`src/rtl/arts_pkg.sv`:
```
// Shared definitions for the ARTS error-statistics collector.
package arts_pkg;

    localparam int unsigned NDefault  = 8;
    // Beat latency from acceptance to accumulator update (S1, S2, S3).
    localparam int unsigned PipeDepth = 3;
    // Working width of the saturating adder; counters and sums must fit within it.
    localparam int unsigned SatW      = 64;

    typedef enum logic [1:0] {
        StIdle  = 2'd0,
        StRun   = 2'd1,
        StDrain = 2'd2,
        StDone  = 2'd3
    } stats_state_e;

    // Saturating add of a w-bit quantity held in the low bits of a SatW-bit word.
    // Returns {saturated, result}; the result clamps at 2^w-1.
    function automatic logic [SatW:0] sat_add(
        input logic [SatW-1:0] a,
        input logic [SatW-1:0] b,
        input int unsigned     w
    );
        logic [SatW:0] one;
        logic [SatW:0] sum;
        logic [SatW:0] lim;
        one = {{SatW{1'b0}}, 1'b1};
        sum = {1'b0, a} + {1'b0, b};
        lim = (one << w) - one;
        if (sum > lim) begin
            return {1'b1, lim[SatW-1:0]};
        end
        return {1'b0, sum[SatW-1:0]};
    endfunction

endpackage

```
`src/rtl/arts_exact_ed.sv`:
```
// S1-S2 datapath: exact product, then absolute error distance against the approximate product.
module arts_exact_ed
    import arts_pkg::*;
#(
    parameter int unsigned N = NDefault
) (
    input  logic           clk,
    input  logic           rst_n,
    input  logic           i_flush,
    input  logic           i_valid,
    input  logic [N-1:0]   i_a,
    input  logic [N-1:0]   i_b,
    input  logic [2*N-1:0] i_appr,
    output logic           o_s1_valid,
    output logic           o_valid,
    output logic [N-1:0]   o_a,
    output logic [N-1:0]   o_b,
    output logic [2*N-1:0] o_ed
);

    localparam int unsigned Stages = PipeDepth - 1;

    logic [Stages-1:0] r_vld;
    logic [N-1:0]      r_s1_a;
    logic [N-1:0]      r_s1_b;
    logic [2*N-1:0]    r_s1_exact;
    logic [2*N-1:0]    r_s1_appr;
    logic [N-1:0]      r_s2_a;
    logic [N-1:0]      r_s2_b;
    logic [2*N-1:0]    r_s2_ed;
    logic [2*N-1:0]    w_exact;
    logic [2*N-1:0]    w_ed;

    assign w_exact = {{N{1'b0}}, i_a} * {{N{1'b0}}, i_b};
    // The approximation may land on either side of the exact product.
    assign w_ed    = (r_s1_exact >= r_s1_appr) ? (r_s1_exact - r_s1_appr)
                                               : (r_s1_appr - r_s1_exact);

    // Valid shadow bits travel with the data; a flush empties every stage.
    always_ff @(posedge clk or negedge rst_n) begin
        if (!rst_n) begin
            r_vld <= '0;
        end else if (i_flush) begin
            r_vld <= '0;
        end else begin
            r_vld <= {r_vld[Stages-2:0], i_valid};
        end
    end

    // S1: capture the accepted beat together with its exact product.
    always_ff @(posedge clk or negedge rst_n) begin
        if (!rst_n) begin
            r_s1_a     <= '0;
            r_s1_b     <= '0;
            r_s1_exact <= '0;
            r_s1_appr  <= '0;
        end else if (i_valid) begin
            r_s1_a     <= i_a;
            r_s1_b     <= i_b;
            r_s1_exact <= w_exact;
            r_s1_appr  <= i_appr;
        end
    end

    // S2: capture the error distance and the operands that produced it.
    always_ff @(posedge clk or negedge rst_n) begin
        if (!rst_n) begin
            r_s2_a  <= '0;
            r_s2_b  <= '0;
            r_s2_ed <= '0;
        end else if (r_vld[0]) begin
            r_s2_a  <= r_s1_a;
            r_s2_b  <= r_s1_b;
            r_s2_ed <= w_ed;
        end
    end

    assign o_s1_valid = r_vld[0];
    assign o_valid    = r_vld[Stages-1];
    assign o_a        = r_s2_a;
    assign o_b        = r_s2_b;
    assign o_ed       = r_s2_ed;

endmodule

```
`src/rtl/arts_err_stats.sv`:
```
// Run-level error statistics for the ARTS approximate multiplier, with valid/ack readout.
module arts_err_stats
    import arts_pkg::*;
#(
    parameter int unsigned N     = NDefault,
    parameter int unsigned CNT_W = 17,
    parameter int unsigned SUM_W = 2 * N + CNT_W
) (
    input  logic             clk,
    input  logic             rst_n,
    input  logic             clr,
    input  logic             in_valid,
    output logic             in_ready,
    input  logic [N-1:0]     in_a,
    input  logic [N-1:0]     in_b,
    input  logic [2*N-1:0]   in_appr,
    input  logic             in_last,
    output logic             stat_valid,
    input  logic             stat_ack,
    output logic [CNT_W-1:0] stat_count,
    output logic [CNT_W-1:0] stat_err_cnt,
    output logic [SUM_W-1:0] stat_sum_ed,
    output logic [2*N-1:0]   stat_max_ed,
    output logic [N-1:0]     stat_worst_a,
    output logic [N-1:0]     stat_worst_b,
    output logic             overflow
);

    stats_state_e     r_state;
    stats_state_e     w_state_d;
    logic             w_accept;
    logic             w_s1_valid;
    logic             w_s2_valid;
    logic [N-1:0]     w_s2_a;
    logic [N-1:0]     w_s2_b;
    logic [2*N-1:0]   w_ed;

    logic [CNT_W-1:0] r_count;
    logic [CNT_W-1:0] r_err_cnt;
    logic [SUM_W-1:0] r_sum_ed;
    logic [2*N-1:0]   r_max_ed;
    logic [N-1:0]     r_worst_a;
    logic [N-1:0]     r_worst_b;
    logic             r_overflow;

    logic [CNT_W-1:0] w_count_d;
    logic [CNT_W-1:0] w_err_cnt_d;
    logic [SUM_W-1:0] w_sum_ed_d;
    logic [2*N-1:0]   w_max_ed_d;
    logic [N-1:0]     w_worst_a_d;
    logic [N-1:0]     w_worst_b_d;
    logic             w_overflow_d;

    logic [SatW:0]    w_cnt_res;
    logic [SatW:0]    w_err_res;
    logic [SatW:0]    w_sum_res;
    logic             w_unused_bits;

    assign in_ready = ((r_state == StIdle) || (r_state == StRun)) && !clr;
    assign w_accept = in_valid && in_ready;

    arts_exact_ed #(
        .N (N)
    ) u_exact_ed (
        .clk        (clk),
        .rst_n      (rst_n),
        .i_flush    (clr),
        .i_valid    (w_accept),
        .i_a        (in_a),
        .i_b        (in_b),
        .i_appr     (in_appr),
        .o_s1_valid (w_s1_valid),
        .o_valid    (w_s2_valid),
        .o_a        (w_s2_a),
        .o_b        (w_s2_b),
        .o_ed       (w_ed)
    );

    assign w_cnt_res = sat_add(SatW'(r_count), SatW'(1), CNT_W);
    assign w_err_res = sat_add(SatW'(r_err_cnt), SatW'(w_ed != '0), CNT_W);
    assign w_sum_res = sat_add(SatW'(r_sum_ed), SatW'(w_ed), SUM_W);
    // Upper bits of the adder results are always zero after clamping.
    assign w_unused_bits = ^{w_cnt_res[SatW-1:CNT_W], w_err_res[SatW-1:CNT_W],
                             w_sum_res[SatW-1:SUM_W]};

    // Run FSM: accept beats until the last one, drain the pipeline, hold results until ack.
    always_comb begin
        w_state_d = r_state;
        unique case (r_state)
            StIdle: begin
                if (w_accept) begin
                    w_state_d = in_last ? StDrain : StRun;
                end
            end
            StRun: begin
                if (w_accept && in_last) begin
                    w_state_d = StDrain;
                end
            end
            StDrain: begin
                // S1 empty means any S2 beat is absorbed on this edge.
                if (!w_s1_valid) begin
                    w_state_d = StDone;
                end
            end
            StDone: begin
                if (stat_ack) begin
                    w_state_d = StIdle;
                end
            end
            default: w_state_d = StIdle;
        endcase
        if (clr) begin
            w_state_d = StIdle;
        end
    end

    // Accumulator next state: absorb the S2 beat, cleared by clr or by ack in DONE.
    always_comb begin
        w_count_d    = r_count;
        w_err_cnt_d  = r_err_cnt;
        w_sum_ed_d   = r_sum_ed;
        w_max_ed_d   = r_max_ed;
        w_worst_a_d  = r_worst_a;
        w_worst_b_d  = r_worst_b;
        w_overflow_d = r_overflow;
        if (w_s2_valid) begin
            w_count_d    = w_cnt_res[CNT_W-1:0];
            w_err_cnt_d  = w_err_res[CNT_W-1:0];
            w_sum_ed_d   = w_sum_res[SUM_W-1:0];
            w_overflow_d = r_overflow | w_cnt_res[SatW] | w_err_res[SatW] | w_sum_res[SatW];
            // Strictly greater: ties keep the earlier beat.
            if (w_ed > r_max_ed) begin
                w_max_ed_d  = w_ed;
                w_worst_a_d = w_s2_a;
                w_worst_b_d = w_s2_b;
            end
        end
        if (clr || ((r_state == StDone) && stat_ack)) begin
            w_count_d    = '0;
            w_err_cnt_d  = '0;
            w_sum_ed_d   = '0;
            w_max_ed_d   = '0;
            w_worst_a_d  = '0;
            w_worst_b_d  = '0;
            w_overflow_d = 1'b0;
        end
    end

    // State and accumulator registers.
    always_ff @(posedge clk or negedge rst_n) begin
        if (!rst_n) begin
            r_state    <= StIdle;
            r_count    <= '0;
            r_err_cnt  <= '0;
            r_sum_ed   <= '0;
            r_max_ed   <= '0;
            r_worst_a  <= '0;
            r_worst_b  <= '0;
            r_overflow <= 1'b0;
        end else begin
            r_state    <= w_state_d;
            r_count    <= w_count_d;
            r_err_cnt  <= w_err_cnt_d;
            r_sum_ed   <= w_sum_ed_d;
            r_max_ed   <= w_max_ed_d;
            r_worst_a  <= w_worst_a_d;
            r_worst_b  <= w_worst_b_d;
            r_overflow <= w_overflow_d;
        end
    end

    assign stat_valid   = (r_state == StDone);
    assign stat_count   = r_count;
    assign stat_err_cnt = r_err_cnt;
    assign stat_sum_ed  = r_sum_ed;
    assign stat_max_ed  = r_max_ed;
    assign stat_worst_a = r_worst_a;
    assign stat_worst_b = r_worst_b;
    assign overflow     = r_overflow;

endmodule

```
`config.mk`:
```
export PLATFORM = ihp-sg13g2
export DESIGN_NAME = arts_err_stats
export DESIGN_NICKNAME = d
export VERILOG_FILES = /design/src/rtl/arts_pkg.sv /design/src/rtl/arts_exact_ed.sv /design/src/rtl/arts_err_stats.sv
export SDC_FILE = /design/constraint.sdc
export NUM_CORES = 1
export LEC_CHECK = 0
export ABC_AREA = 1
export BUFFER_PORTS_ARGS = -buffer_cell sg13g2_buf_4
export CAP_MARGIN = 0
export CORE_MARGIN = 20
export CORE_UTILIZATION = 65
export CTS_CLUSTER_DIAMETER = 200
export CTS_CLUSTER_SIZE = 5
export DETAILED_ROUTE_END_ITERATION = 10
export HOLD_SLACK_MARGIN = 0.05
export PLACE_DENSITY = 0.88
export SYNTH_ARGS = -nofsm -noshare
export SYNTH_HDL_FRONTEND = slang
export SYNTH_HIERARCHICAL = 1
export SYNTH_SLANG_ARGS = --single-unit
```
`constraint.sdc`:
```
create_clock -name clk -period 4.65 [get_ports clk]
set_clock_uncertainty 0.15 [all_clocks]
set_input_delay 0.6975 -clock clk [delete_from_list [all_inputs] [get_ports clk]]
set_output_delay 0.6975 -clock clk [all_outputs]
set_load 0.005 [all_outputs]
```
==> impl_metrics.env, run 1 <==
export IMPL_ir_drop_mv=6.851
export IMPL_dr_first_iter_drc_count=806
export IMPL_wl_mm=46.97
export IMPL_start_kind="flop"
export IMPL_syn_nets=1781
export IMPL_layout_drive_gt1_share=0.1356
export IMPL_p_per_area_mw_per_mm2=212.7
export IMPL_fp_row_count=48
export IMPL_initial_core_util=0.6704
export IMPL_rsz0062_at_grt="no"
export IMPL_synth_area_per_cell_sq_um=13.00
export IMPL_finalSetupViolations=0
export IMPL_post_cts_resized=0
export IMPL_vias_per_cell=6.095
export IMPL_nets=2016
export IMPL_die_w_um=226.7
export IMPL_p_leak_nw=670.9
export IMPL_drc=0
export IMPL_synth_seq_cells=184
export IMPL_fp_coreArea_sq_mm=0.03379
export IMPL_firstDrtPassIters=5
export IMPL_finish_instance_area_sq_mm=0.02619
export IMPL_n_antenna_cell=0
export IMPL_io_buffers=139
export IMPL_max_slew_margin_rel=0.8824
export IMPL_ys_flop_type="dfrbpq_1"
export IMPL_cts_setup_buffers=0
export IMPL_fmax_mhz=321.9
export IMPL_yosys_top_cells_count="nand2_1, inv_1, o21ai_1"
export IMPL_maxCapViolCount=0
export IMPL_synth_top_area_share=0.3979
export IMPL_whs_ns=0.1434
export IMPL_cts_sinks=184
export IMPL_synth_cell_type_count=37
export IMPL_syn_inst=1743
export IMPL_hold_path_class="reg2reg"
export IMPL_place_inst=1927
export IMPL_metal2_usage=0.3180
export IMPL_cp_required_ns=4.73
export IMPL_areaGrowthSynthToFinish_pct=15.60
export IMPL_die_area_sq_mm=0.05138
export IMPL_critPathMaxFanout=8
export IMPL_grt_pass1_wl_mm=74.15
export IMPL_die_h_um=226.7
export IMPL_slew_viol_final=0
export IMPL_whs_path_depth=2
export IMPL_final_antenna_net_count=0
export IMPL_end_kind="flop"
export IMPL_violations="max-fanout violations"
export IMPL_rr_worst_depth=24
export IMPL_synth_area_sq_mm=0.02265
export IMPL_post_route_period_util=0.6680
export IMPL_nWellTaps=0
export IMPL_numCtsBuffers=49
export IMPL_clockRootBuffer="buf_8"
export IMPL_wl_per_cell_um=23.67
export IMPL_hold_buffers=0
export IMPL_grtUsagemetal4=0.005212
export IMPL_yosysMostFrequentCell="nand2_1"
export IMPL_cts_tree="done"
export IMPL_ios=140
export IMPL_stdcell_count=1984
export IMPL_use_metal3=0.1736
export IMPL_clk_pin_slew_ns=0.03
export IMPL_tightest_slew_ns=0.2948
export IMPL_dp_hpwl_mm=36.25
export IMPL_status="finished, violations left"
export IMPL_seq_area_frac_synth=0.3979
export IMPL_grt_pass1_vias=11361
export IMPL_path_class="reg2reg"
export IMPL_critPathArrivalTime_ns=3.19
export IMPL_clk_latency_ns=0.38
export IMPL_r2r_slack_ns=1.54
export IMPL_placed_area_sq_mm=0.02464
export IMPL_synth_top_area_cell="dfrbpq_1"
export IMPL_clock_path_buffers=3
export IMPL_grt_overflow=0
export IMPL_fin_tns_setup_ns=0
export IMPL_via_count=12093
export IMPL_yosys_top_cells_area="dfrbpq_1, nand2_1, o21ai_1, inv_1, xnor2_1"
export IMPL_period_needed_ns=3.106
export IMPL_drv_fanout=1
export IMPL_grtUsageTotal=0.1200
export IMPL_synth_warning_count=4
export IMPL_htreeDepth=5
export IMPL_top_usage_layer="Metal2"
export IMPL_gp_congestion=0.5400
export IMPL_finalHoldViolCount=0
export IMPL_antenna_found_initial=0
export IMPL_grt_start_max_net_pins=17
## where the power goes
group	internal, mW	switching [mW]
combinational	0.568	0.874
clock	1.03	0.493
sequential	2.45	0.156
total	4.05	1.52
## flip-flops by register name, summed over array words and instances (netlist names), 16 cells and up
register	count
stat_sum_ed	33
stat_count	17
stat_err_cnt	17
stat_max_ed	16
u_exact_ed/o_ed	16
u_exact_ed/r_s1_appr	16
u_exact_ed/r_s1_exact	16
## worst max-delay path, cell delays in order, from the launching register on
cell	delay [ns]
dfrbpq_1	0.29
nand2_2	0.11
inv_4	0.04
a21oi_2	0.07
nand2_2	0.05
nand3_1	0.09
nand2_1	0.06
nand3_1	0.12
nand2_2	0.06
nand3_1	0.10
nand2_2	0.05
nand3_1	0.11
nand2_2	0.06
nand3_1	0.09
nand2_2	0.06
nand2_2	0.06
nand2_2	0.06
nand3_1	0.15
nor2_2	0.21
nand3_1	0.31
inv_4	0.12
buf_1	0.17
buf_1	0.21
o21ai_1	0.09
o21ai_1	0.06
## logic make-up after synthesis
kind of cell           after synthesis  share of synthesized area
multiplexers                         2                   0.001602
flip-flops                         184                     0.3979
XOR/XNOR                           136                    0.08715
AO/OA/AOI/OAI                      351                     0.1462
buffers and inverters              325                    0.09972
AND/OR/NAND/NOR                    745                     0.2674
## metrics by stage
stage,utilization,setup slack (ns),total power [mW]
floorplan,-,1.775,3.655
global placement,0.7292,1.403,3.963
detailed placement,0.7292,1.321,4.025
CTS,0.7750,1.584,5.559
global route,0.7750,1.278,5.830
finish,0.7750,1.544,5.569
## placed cells by master, fill, tap and decap left out, types with 63 or more instances in the layout
cell        n
nand2_1   334
buf_1     107
buf_4     139
dfrbpq_1  184
nand3_1    63
o21ai_1   199
xnor2_1    94
inv_1     264
a21oi_1   114
nor2_1    167
## routing by layer
metal,share of wire,routed length (um),vias to the layer above
Metal5,0.00030,14,-
Metal1,-,-,6115
Metal3,0.41,19300,534
Metal4,0.067,3153,6
Metal2,0.52,24500,5438
## path summary, 6_finish.rpt
path                                                   endpoint                            from
worst max-delay path                 stat_sum_ed[9]$_DFFE_PN0P_  u_exact_ed/o_ed[0]$_DFFE_PN0P_
worst min-delay path                stat_worst_a[2]$_DFFE_PN0P_   u_exact_ed/o_a[2]$_DFFE_PN0P_
worst max register to register       stat_sum_ed[9]$_DFFE_PN0P_  u_exact_ed/o_ed[0]$_DFFE_PN0P_
worst min register to register      stat_worst_a[2]$_DFFE_PN0P_   u_exact_ed/o_a[2]$_DFFE_PN0P_
max in group asynchronous            stat_sum_ed[6]$_DFFE_PN0P_                           rst_n
min in group asynchronous       u_exact_ed/o_ed[11]$_DFFE_PN0P_                           rst_n
## cell type report
class                           count  area, sq um
Clock inverter                      8        43.55
Clock buffer                       49         1504
Inverter                          263         1452
Timing Repair Buffer              246         2794
Fill cell                        1430         7604
Multi-Input combinational cell   1234        11380
Sequential cell                   184         9014
Power figures use the tool's default switching activity.
==> run 2: changes to the inputs <==
--- a/config.mk
+++ b/config.mk
@@ -9,12 +9,12 @@
 export BUFFER_PORTS_ARGS = -buffer_cell sg13g2_buf_4
 export CAP_MARGIN = 0
 export CORE_MARGIN = 20
-export CORE_UTILIZATION = 65
+export CORE_UTILIZATION = 55
 export CTS_CLUSTER_DIAMETER = 200
 export CTS_CLUSTER_SIZE = 5
 export DETAILED_ROUTE_END_ITERATION = 10
 export HOLD_SLACK_MARGIN = 0.05
-export PLACE_DENSITY = 0.88
+export PLACE_DENSITY = 0.79
 export SYNTH_ARGS = -nofsm -noshare
 export SYNTH_HDL_FRONTEND = slang
 export SYNTH_HIERARCHICAL = 1
==> constraint.sdc (replaced) <==
create_clock -name clk -period 2.7 [get_ports clk]
set_clock_uncertainty 0.15 [all_clocks]
set_input_delay 0.405 -clock clk [delete_from_list [all_inputs] [get_ports clk]]
set_output_delay 0.405 -clock clk [all_outputs]
set_load 0.005 [all_outputs]
==> impl_metrics.env, run 2 (synthesized netlist as in run 1, its figures left out) <==
export IMPL_finish_instance_area_sq_mm=0.02727
export IMPL_htreeDepth=5
export IMPL_fp_row_count=52
export IMPL_stdcell_count=2095
export IMPL_dp_hpwl_mm=37.06
export IMPL_placed_area_sq_mm=0.02519
export IMPL_fin_tns_setup_ns=0
export IMPL_final_antenna_net_count=0
export IMPL_p_per_area_mw_per_mm2=358.0
export IMPL_fmax_mhz=398.7
export IMPL_wl_metal4_mm=1.978
export IMPL_layout_drive_gt1_share=0.1437
export IMPL_die_area_sq_mm=0.05902
export IMPL_nWellTaps=0
export IMPL_layout_commonest_cell="nand2_1"
export IMPL_period_needed_ns=2.508
export IMPL_drv_fanout=1
export IMPL_critPathMaxFanout=8
export IMPL_end_kind="flop"
export IMPL_path_class="reg2reg"
export IMPL_fillCellCount=1960
export IMPL_metal3WireLength_mm=19.44
export IMPL_drc=0
export IMPL_largest_reg_flops=33
export IMPL_rr_worst_depth=21
export IMPL_hold_path_class="in2reg"
export IMPL_gp_congestion=0.4973
export IMPL_clk_latency_ns=0.37
export IMPL_grt_overflow=0
export IMPL_die_w_um=242.9
export IMPL_grtUsageTotal=0.1037
export IMPL_nets=2127
export IMPL_slew_viol_final=0
export IMPL_maxCapViolCount=0
export IMPL_post_route_period_util=0.9290
export IMPL_vias_per_cell=5.753
export IMPL_place_inst=1996
export IMPL_numCtsBuffers=49
export IMPL_clk_pin_slew_ns=0.03
export IMPL_whs_path_depth=3
export IMPL_finalSetupViolations=0
export IMPL_r2r_slack_ns=0.19
export IMPL_cts_sinks=184
export IMPL_max_slew_margin_rel=0.8764
export IMPL_violations="max-fanout violations"
export IMPL_ir_drop_mv=7.498
export IMPL_io_buffers=139
export IMPL_dr_first_iter_drc_count=703
export IMPL_die_h_um=242.9
export IMPL_via_count=12052
export IMPL_rr_endpoint="stat_count[6]$_DFFE_PN0P_"
export IMPL_finalHoldViolCount=0
export IMPL_initial_core_util=0.5689
export IMPL_layout_common_cells="nand2_1, inv_1, o21ai_1"
export IMPL_ios=140
export IMPL_grt_pass1_vias=11602
export IMPL_grt_start_max_net_pins=17
export IMPL_n_antenna_cell=0
export IMPL_areaGrowthSynthToFinish_pct=20.36
export IMPL_antenna_found_initial=0
export IMPL_cts_tree="done"
export IMPL_p_leak_nw=967.7
export IMPL_p_total_mw=9.760
export IMPL_clock_path_buffers=3
export IMPL_grt_pass1_wl_mm=73.95
export IMPL_wl_metal2_mm=25.44
export IMPL_hold_start="in_appr[0]"
export IMPL_min_to="u_exact_ed/r_s1_appr[0]$_DFFE_PN0P_"
export IMPL_fp_coreArea_sq_mm=0.03982
export IMPL_start_kind="flop"
export IMPL_wl_per_cell_um=22.37
export IMPL_whs_ns=0.06456
export IMPL_top_layer_used="Metal5"
export IMPL_wl_mm=46.87
export IMPL_clockRootBuffer="buf_8"
export IMPL_critPathArrivalTime_ns=2.59
export IMPL_cp_required_ns=2.78
export IMPL_tightest_slew_ns=0.3099
export IMPL_status="finished, violations left"
export IMPL_firstDrtPassIters=4
export IMPL_r2r_start="stat_count[1]$_DFFE_PN0P_"
## run 2: changes by cell type in the layout (fill, tap and decap cells not counted), moves of 2 or more
| cell | previous run | this run |
|---|---|---|
| a21oi_1 | 114 | 111 |
| a21oi_2 | 5 | 8 |
| buf_1 | 107 | 183 |
| buf_2 | 0 | 14 |
| buf_4 | 139 | 143 |
| buf_8 | 33 | 36 |
| dlygate4sd3_1 | 0 | 13 |
| nand2_1 | 334 | 330 |
| nand2_2 | 50 | 54 |
| nor2_1 | 167 | 165 |
| nor2_2 | 13 | 15 |
## run 2: worst max-delay path, cell delays in order (launching register included)
cell      delay [ns]
dfrbpq_1        0.23
nand2_2         0.11
nor3_2          0.12
nand2_1         0.12
nor2_2          0.09
inv_1           0.04
nor2_1          0.11
inv_1           0.11
nor3_2          0.11
nand2_1         0.10
nor2_1          0.12
inv_1           0.06
nor2_2          0.06
inv_1           0.06
nor3_2          0.11
nand2_1         0.09
nor2_1          0.10
inv_1           0.07
nor2_2          0.10
buf_4           0.14
o21ai_1         0.08
o21ai_1         0.07
## run 2: area by class of cell
cell class | count | area [sq um] | share of cell area
clock buffers | 49 | 1504 | 0.05517
clock inverters | 8 | 43.55 | 0.001597
inverters | 263 | 1453 | 0.05330
multi-input cells | 1234 | 11420 | 0.4189
flip-flops and latches | 184 | 9014 | 0.3306
repair buffers | 357 | 3828 | 0.1404
## run 2: timing repair
item | 4_1_cts | 5_1_grt
setup endpoints to repair | 0 | 63
gates resized for setup | 0 | 21
endpoints found under the hold margin | 15 | 0
setup buffers | 0 | 28
hold buffers | 14 | 0
## run 2: per-stage QoR
stage                 util  worst slack [ns]
finish              0.6848            0.1918
floorplan                -            0.1172
global route        0.6848          -0.02745
detailed placement  0.6328          -0.08590
CTS                 0.6774           0.02701
global placement    0.6328          -0.02192
## run 2: how the worst max path moves through the flow
stage                     slack [ns]  cells past startpoint                                     to                      startpoint
after floorplan                 0.12                     25  u_exact_ed/r_s1_exact[14]$_DFFE_PN0P_                         in_b[3]
after global placement         -0.02                     21  u_exact_ed/r_s1_exact[14]$_DFFE_PN0P_                         in_a[2]
after detailed placement       -0.09                     26  u_exact_ed/r_s1_exact[15]$_DFFE_PN0P_                         in_b[3]
after CTS                       0.03                     24            stat_err_cnt[3]$_DFFE_PN0P_  u_exact_ed/o_ed[1]$_DFFE_PN0P_
after global routing           -0.03                     24           stat_err_cnt[13]$_DFFE_PN0P_  u_exact_ed/o_ed[1]$_DFFE_PN0P_
final                           0.19                     21              stat_count[6]$_DFFE_PN0P_       stat_count[1]$_DFFE_PN0P_
## run 2: report_power, final
part	internal [mW]	switching (mW)
Clock	1.77	0.868
Combinational	1.09	1.59
Sequential	4.22	0.221
Total	7.08	2.68
## run 2: per-layer routing
metal	GRT usage	vias to the layer above
Metal3	0.1550	352
Metal2	0.2703	5362
Metal1	-	6334
Metal5	0	-
Metal4	0.001925	4
==> run 3: changes to the inputs <==
--- a/config.mk
+++ b/config.mk
@@ -17,5 +17,4 @@
 export PLACE_DENSITY = 0.79
 export SYNTH_ARGS = -nofsm -noshare
 export SYNTH_HDL_FRONTEND = slang
-export SYNTH_HIERARCHICAL = 1
 export SYNTH_SLANG_ARGS = --single-unit
==> impl_metrics.env, run 3 <==
export IMPL_finalSetupViolations=23
export IMPL_rsz0062_at_grt="yes"
export IMPL_wl_metal2_mm=25.53
export IMPL_final_util=0.6947
export IMPL_ir_drop_mv=22.62
export IMPL_hold_start="in_appr[2]"
export IMPL_grtUsagemetal4=0.002001
export IMPL_wl_per_cell_um=21.76
export IMPL_initial_core_util=0.5671
export IMPL_use_metal3=0.1551
export IMPL_layout_commonest_cell="buf_1"
export IMPL_synth_top_area_cell="dfrbpq_1"
export IMPL_maxCapViolCount=0
export IMPL_syn_inst=1798
export IMPL_place_inst=2100
export IMPL_vias_per_cell=5.731
export IMPL_nets=2270
export IMPL_grt_overflow=0
export IMPL_critPathArrivalTime_ns=2.93
export IMPL_slowest_delay_ns=0.21
export IMPL_p_leak_nw=998.2
export IMPL_seq_area_frac_synth=0.3853
export IMPL_numCtsBuffers=49
export IMPL_largest_reg_flops=33
export IMPL_n_antenna_cell=0
export IMPL_fp_coreArea_sq_mm=0.04125
export IMPL_syn_nets=1836
export IMPL_status="finished, violations left"
export IMPL_cts_sinks=184
export IMPL_metal3WireLength_mm=20.30
export IMPL_via_count=12825
export IMPL_drv_fanout=1
export IMPL_slew_viol_final=0
export IMPL_io_buffers=139
export IMPL_die_h_um=246.3
export IMPL_period_needed_ns=2.858
export IMPL_synth_area_per_cell_sq_um=13.01
export IMPL_critPathMaxFanout=8
export IMPL_regArea_sq_mm=0.009025
export IMPL_ios=140
export IMPL_r2r_start="u_exact_ed.o_ed[0]$_DFFE_PN0P_"
export IMPL_clock_path_buffers=3
export IMPL_grt_pass1_vias=11879
export IMPL_fin_tns_setup_ns=-1.867
export IMPL_top_usage_layer="Metal2"
export IMPL_synth_warning_count=1
export IMPL_die_area_sq_mm=0.06064
export IMPL_end_kind="flop"
export IMPL_htreeDepth=5
export IMPL_cts_tree="done"
export IMPL_synth_top_area_share=0.3853
export IMPL_startpoint="u_exact_ed.o_ed[0]$_DFFE_PN0P_"
export IMPL_multi_input_area_sq_mm=0.01175
export IMPL_hold_path_class="in2reg"
export IMPL_wl_mm=48.71
export IMPL_start_kind="flop"
export IMPL_synth_seq_cells=184
export IMPL_finalHoldViolCount=0
export IMPL_violations="max-fanout violations, negative setup slack"
export IMPL_die_w_um=246.3
export IMPL_yosys_top_cells_count="nand2_1, inv_1, nor2_1"
export IMPL_clk_pin_slew_ns=0.03
export IMPL_drc=0
export IMPL_p_per_area_mw_per_mm2=414.3
export IMPL_ys_flop_type="dfrbpq_1"
export IMPL_yosys_top_cells_area="dfrbpq_1, nand2_1, o21ai_1, inv_1, nor2_1"
export IMPL_whs_path_depth=2
export IMPL_finalWorstSetupSlack_ns=-0.1584
export IMPL_final_antenna_net_count=0
export IMPL_synth_cell_type_count=34
export IMPL_dp_hpwl_mm=37.65
export IMPL_fillCellCount=1955
export IMPL_post_route_period_util=1.059
export IMPL_layout_common_cells="buf_1, nand2_1, inv_1"
export IMPL_layout_drive_gt1_share=0.1622
export IMPL_stdcell_count=2238
export IMPL_metal2_usage=0.2565
export IMPL_clk_latency_ns=0.38
export IMPL_crit_top_cell="nor2_2"
export IMPL_clockRootBuffer="buf_8"
export IMPL_grt_start_max_net_pins=17
export IMPL_firstDrtPassIters=5
export IMPL_path_class="reg2reg"
export IMPL_rr_worst_depth=35
export IMPL_fp_row_count=53
export IMPL_grtUsageTotal=0.1006
export IMPL_areaGrowthSynthToFinish_pct=22.50
export IMPL_synth_area_sq_mm=0.02340
export IMPL_cp_slowest_cell="dfrbpq_2"
export IMPL_grt_pass1_wl_mm=74.15
export IMPL_max_slew_margin_rel=0.8322
export IMPL_cp_required_ns=2.77
export IMPL_wl_metal4_mm=2.813
export IMPL_dr_first_iter_drc_count=772
export IMPL_fmax_mhz=349.8
export IMPL_tightest_slew_ns=0.4208
export IMPL_dp_slack_ns=-0.1547
export IMPL_gp_congestion=0.5144
export IMPL_yosysMostFrequentCell="nand2_1"
export IMPL_antenna_found_initial=0
export IMPL_nWellTaps=0
[run 3: changes by cell type after synthesis, moves of 13 or more]
cell	previous run	this run
a21o_1	19	6
a21oi_1	114	97
nor2_1	167	197
o21ai_1	199	184
nand3_1	63	78
inv_1	256	271
buf_1	36	51
nand2_2	50	27
nand2_1	334	347
mux2_1	2	35
[run 3: worst paths after layout]
check | to | slack [ns]
worst max-delay path | stat_err_cnt[2]$_DFFE_PN0P_ | -0.16
worst min-delay path | u_exact_ed.r_s1_appr[2]$_DFFE_PN0P_ | 0.08
worst max register to register | stat_err_cnt[2]$_DFFE_PN0P_ | -0.16
worst min register to register | stat_worst_a[3]$_DFFE_PN0P_ | 0.14
max in group asynchronous | stat_worst_a[2]$_DFFE_PN0P_ | 1.10
min in group asynchronous | u_exact_ed.r_s1_appr[13]$_DFFE_PN0P_ | 0.47
[run 3: per-layer routing]
layer	vias to the layer above	share of wire
Metal1	6634	-
Metal2	5717	0.52
Metal3	469	0.42
Metal4	5	0.058
Metal5	-	0.0013
[run 3: metrics by stage]
step | power, mW | hold WS [ns] | instance area, sq um
6_report | 11.87 | 0.08441 | 28660
5_1_grt | 12.55 | 0.04979 | 28660
4_1_cts | 11.70 | 0.05031 | 27660
3_5_place_dp | 9.044 | 0.1348 | 26000
3_3_place_gp | 8.920 | 0.1309 | 26000
2_1_floorplan | 8.167 | 0.1176 | 23400
[run 3: repair_timing]
item                                    in CTS  in global routing
hold endpoints to repair                     4                  9
hold buffers                                 4                  7
pin swaps                                    1                 36
setup buffers                                3                 69
gates resized for setup                      7                 92
endpoints found under the setup margin      40                 74
[run 3: where the power goes]
| part | internal [mW] | switching, mW |
|---|---|---|
| clock network | 1.77 | 0.855 |
| logic | 1.82 | 2.42 |
| registers | 4.68 | 0.334 |
[run 3: final cells by class]
| class | count | share of cell area |
|---|---|---|
| multi-input cells | 1236 | 0.4100 |
| flip-flops and latches | 184 | 0.3149 |
| clock buffers | 49 | 0.05248 |
| inverters | 284 | 0.05476 |
| clock inverters | 8 | 0.001519 |
| repair buffers | 477 | 0.1663 |
[run 3: cells by family (layout without fill, tap and decap cells)]
kind of cell | Yosys count | after routing | share of synthesized area
AND/OR/NAND/NOR | 772 | 772 | 0.2658
buffers and inverters | 378 | 818 | 0.1242
AO/OA/AOI/OAI | 310 | 310 | 0.1237
flip-flops | 184 | 184 | 0.3853
XOR/XNOR | 119 | 119 | 0.07383
multiplexers | 35 | 35 | 0.02714
[run 3: critical path, delay by kind of cell, from the launching register on]
| family | cells | cell delay (ns) |
|---|---|---|
| and+or+nand+nor | 20 | 1.52 |
| buffers and inverters | 13 | 0.71 |
| DFF | 1 | 0.21 |
| AOI/OAI and AO/OA | 2 | 0.11 |
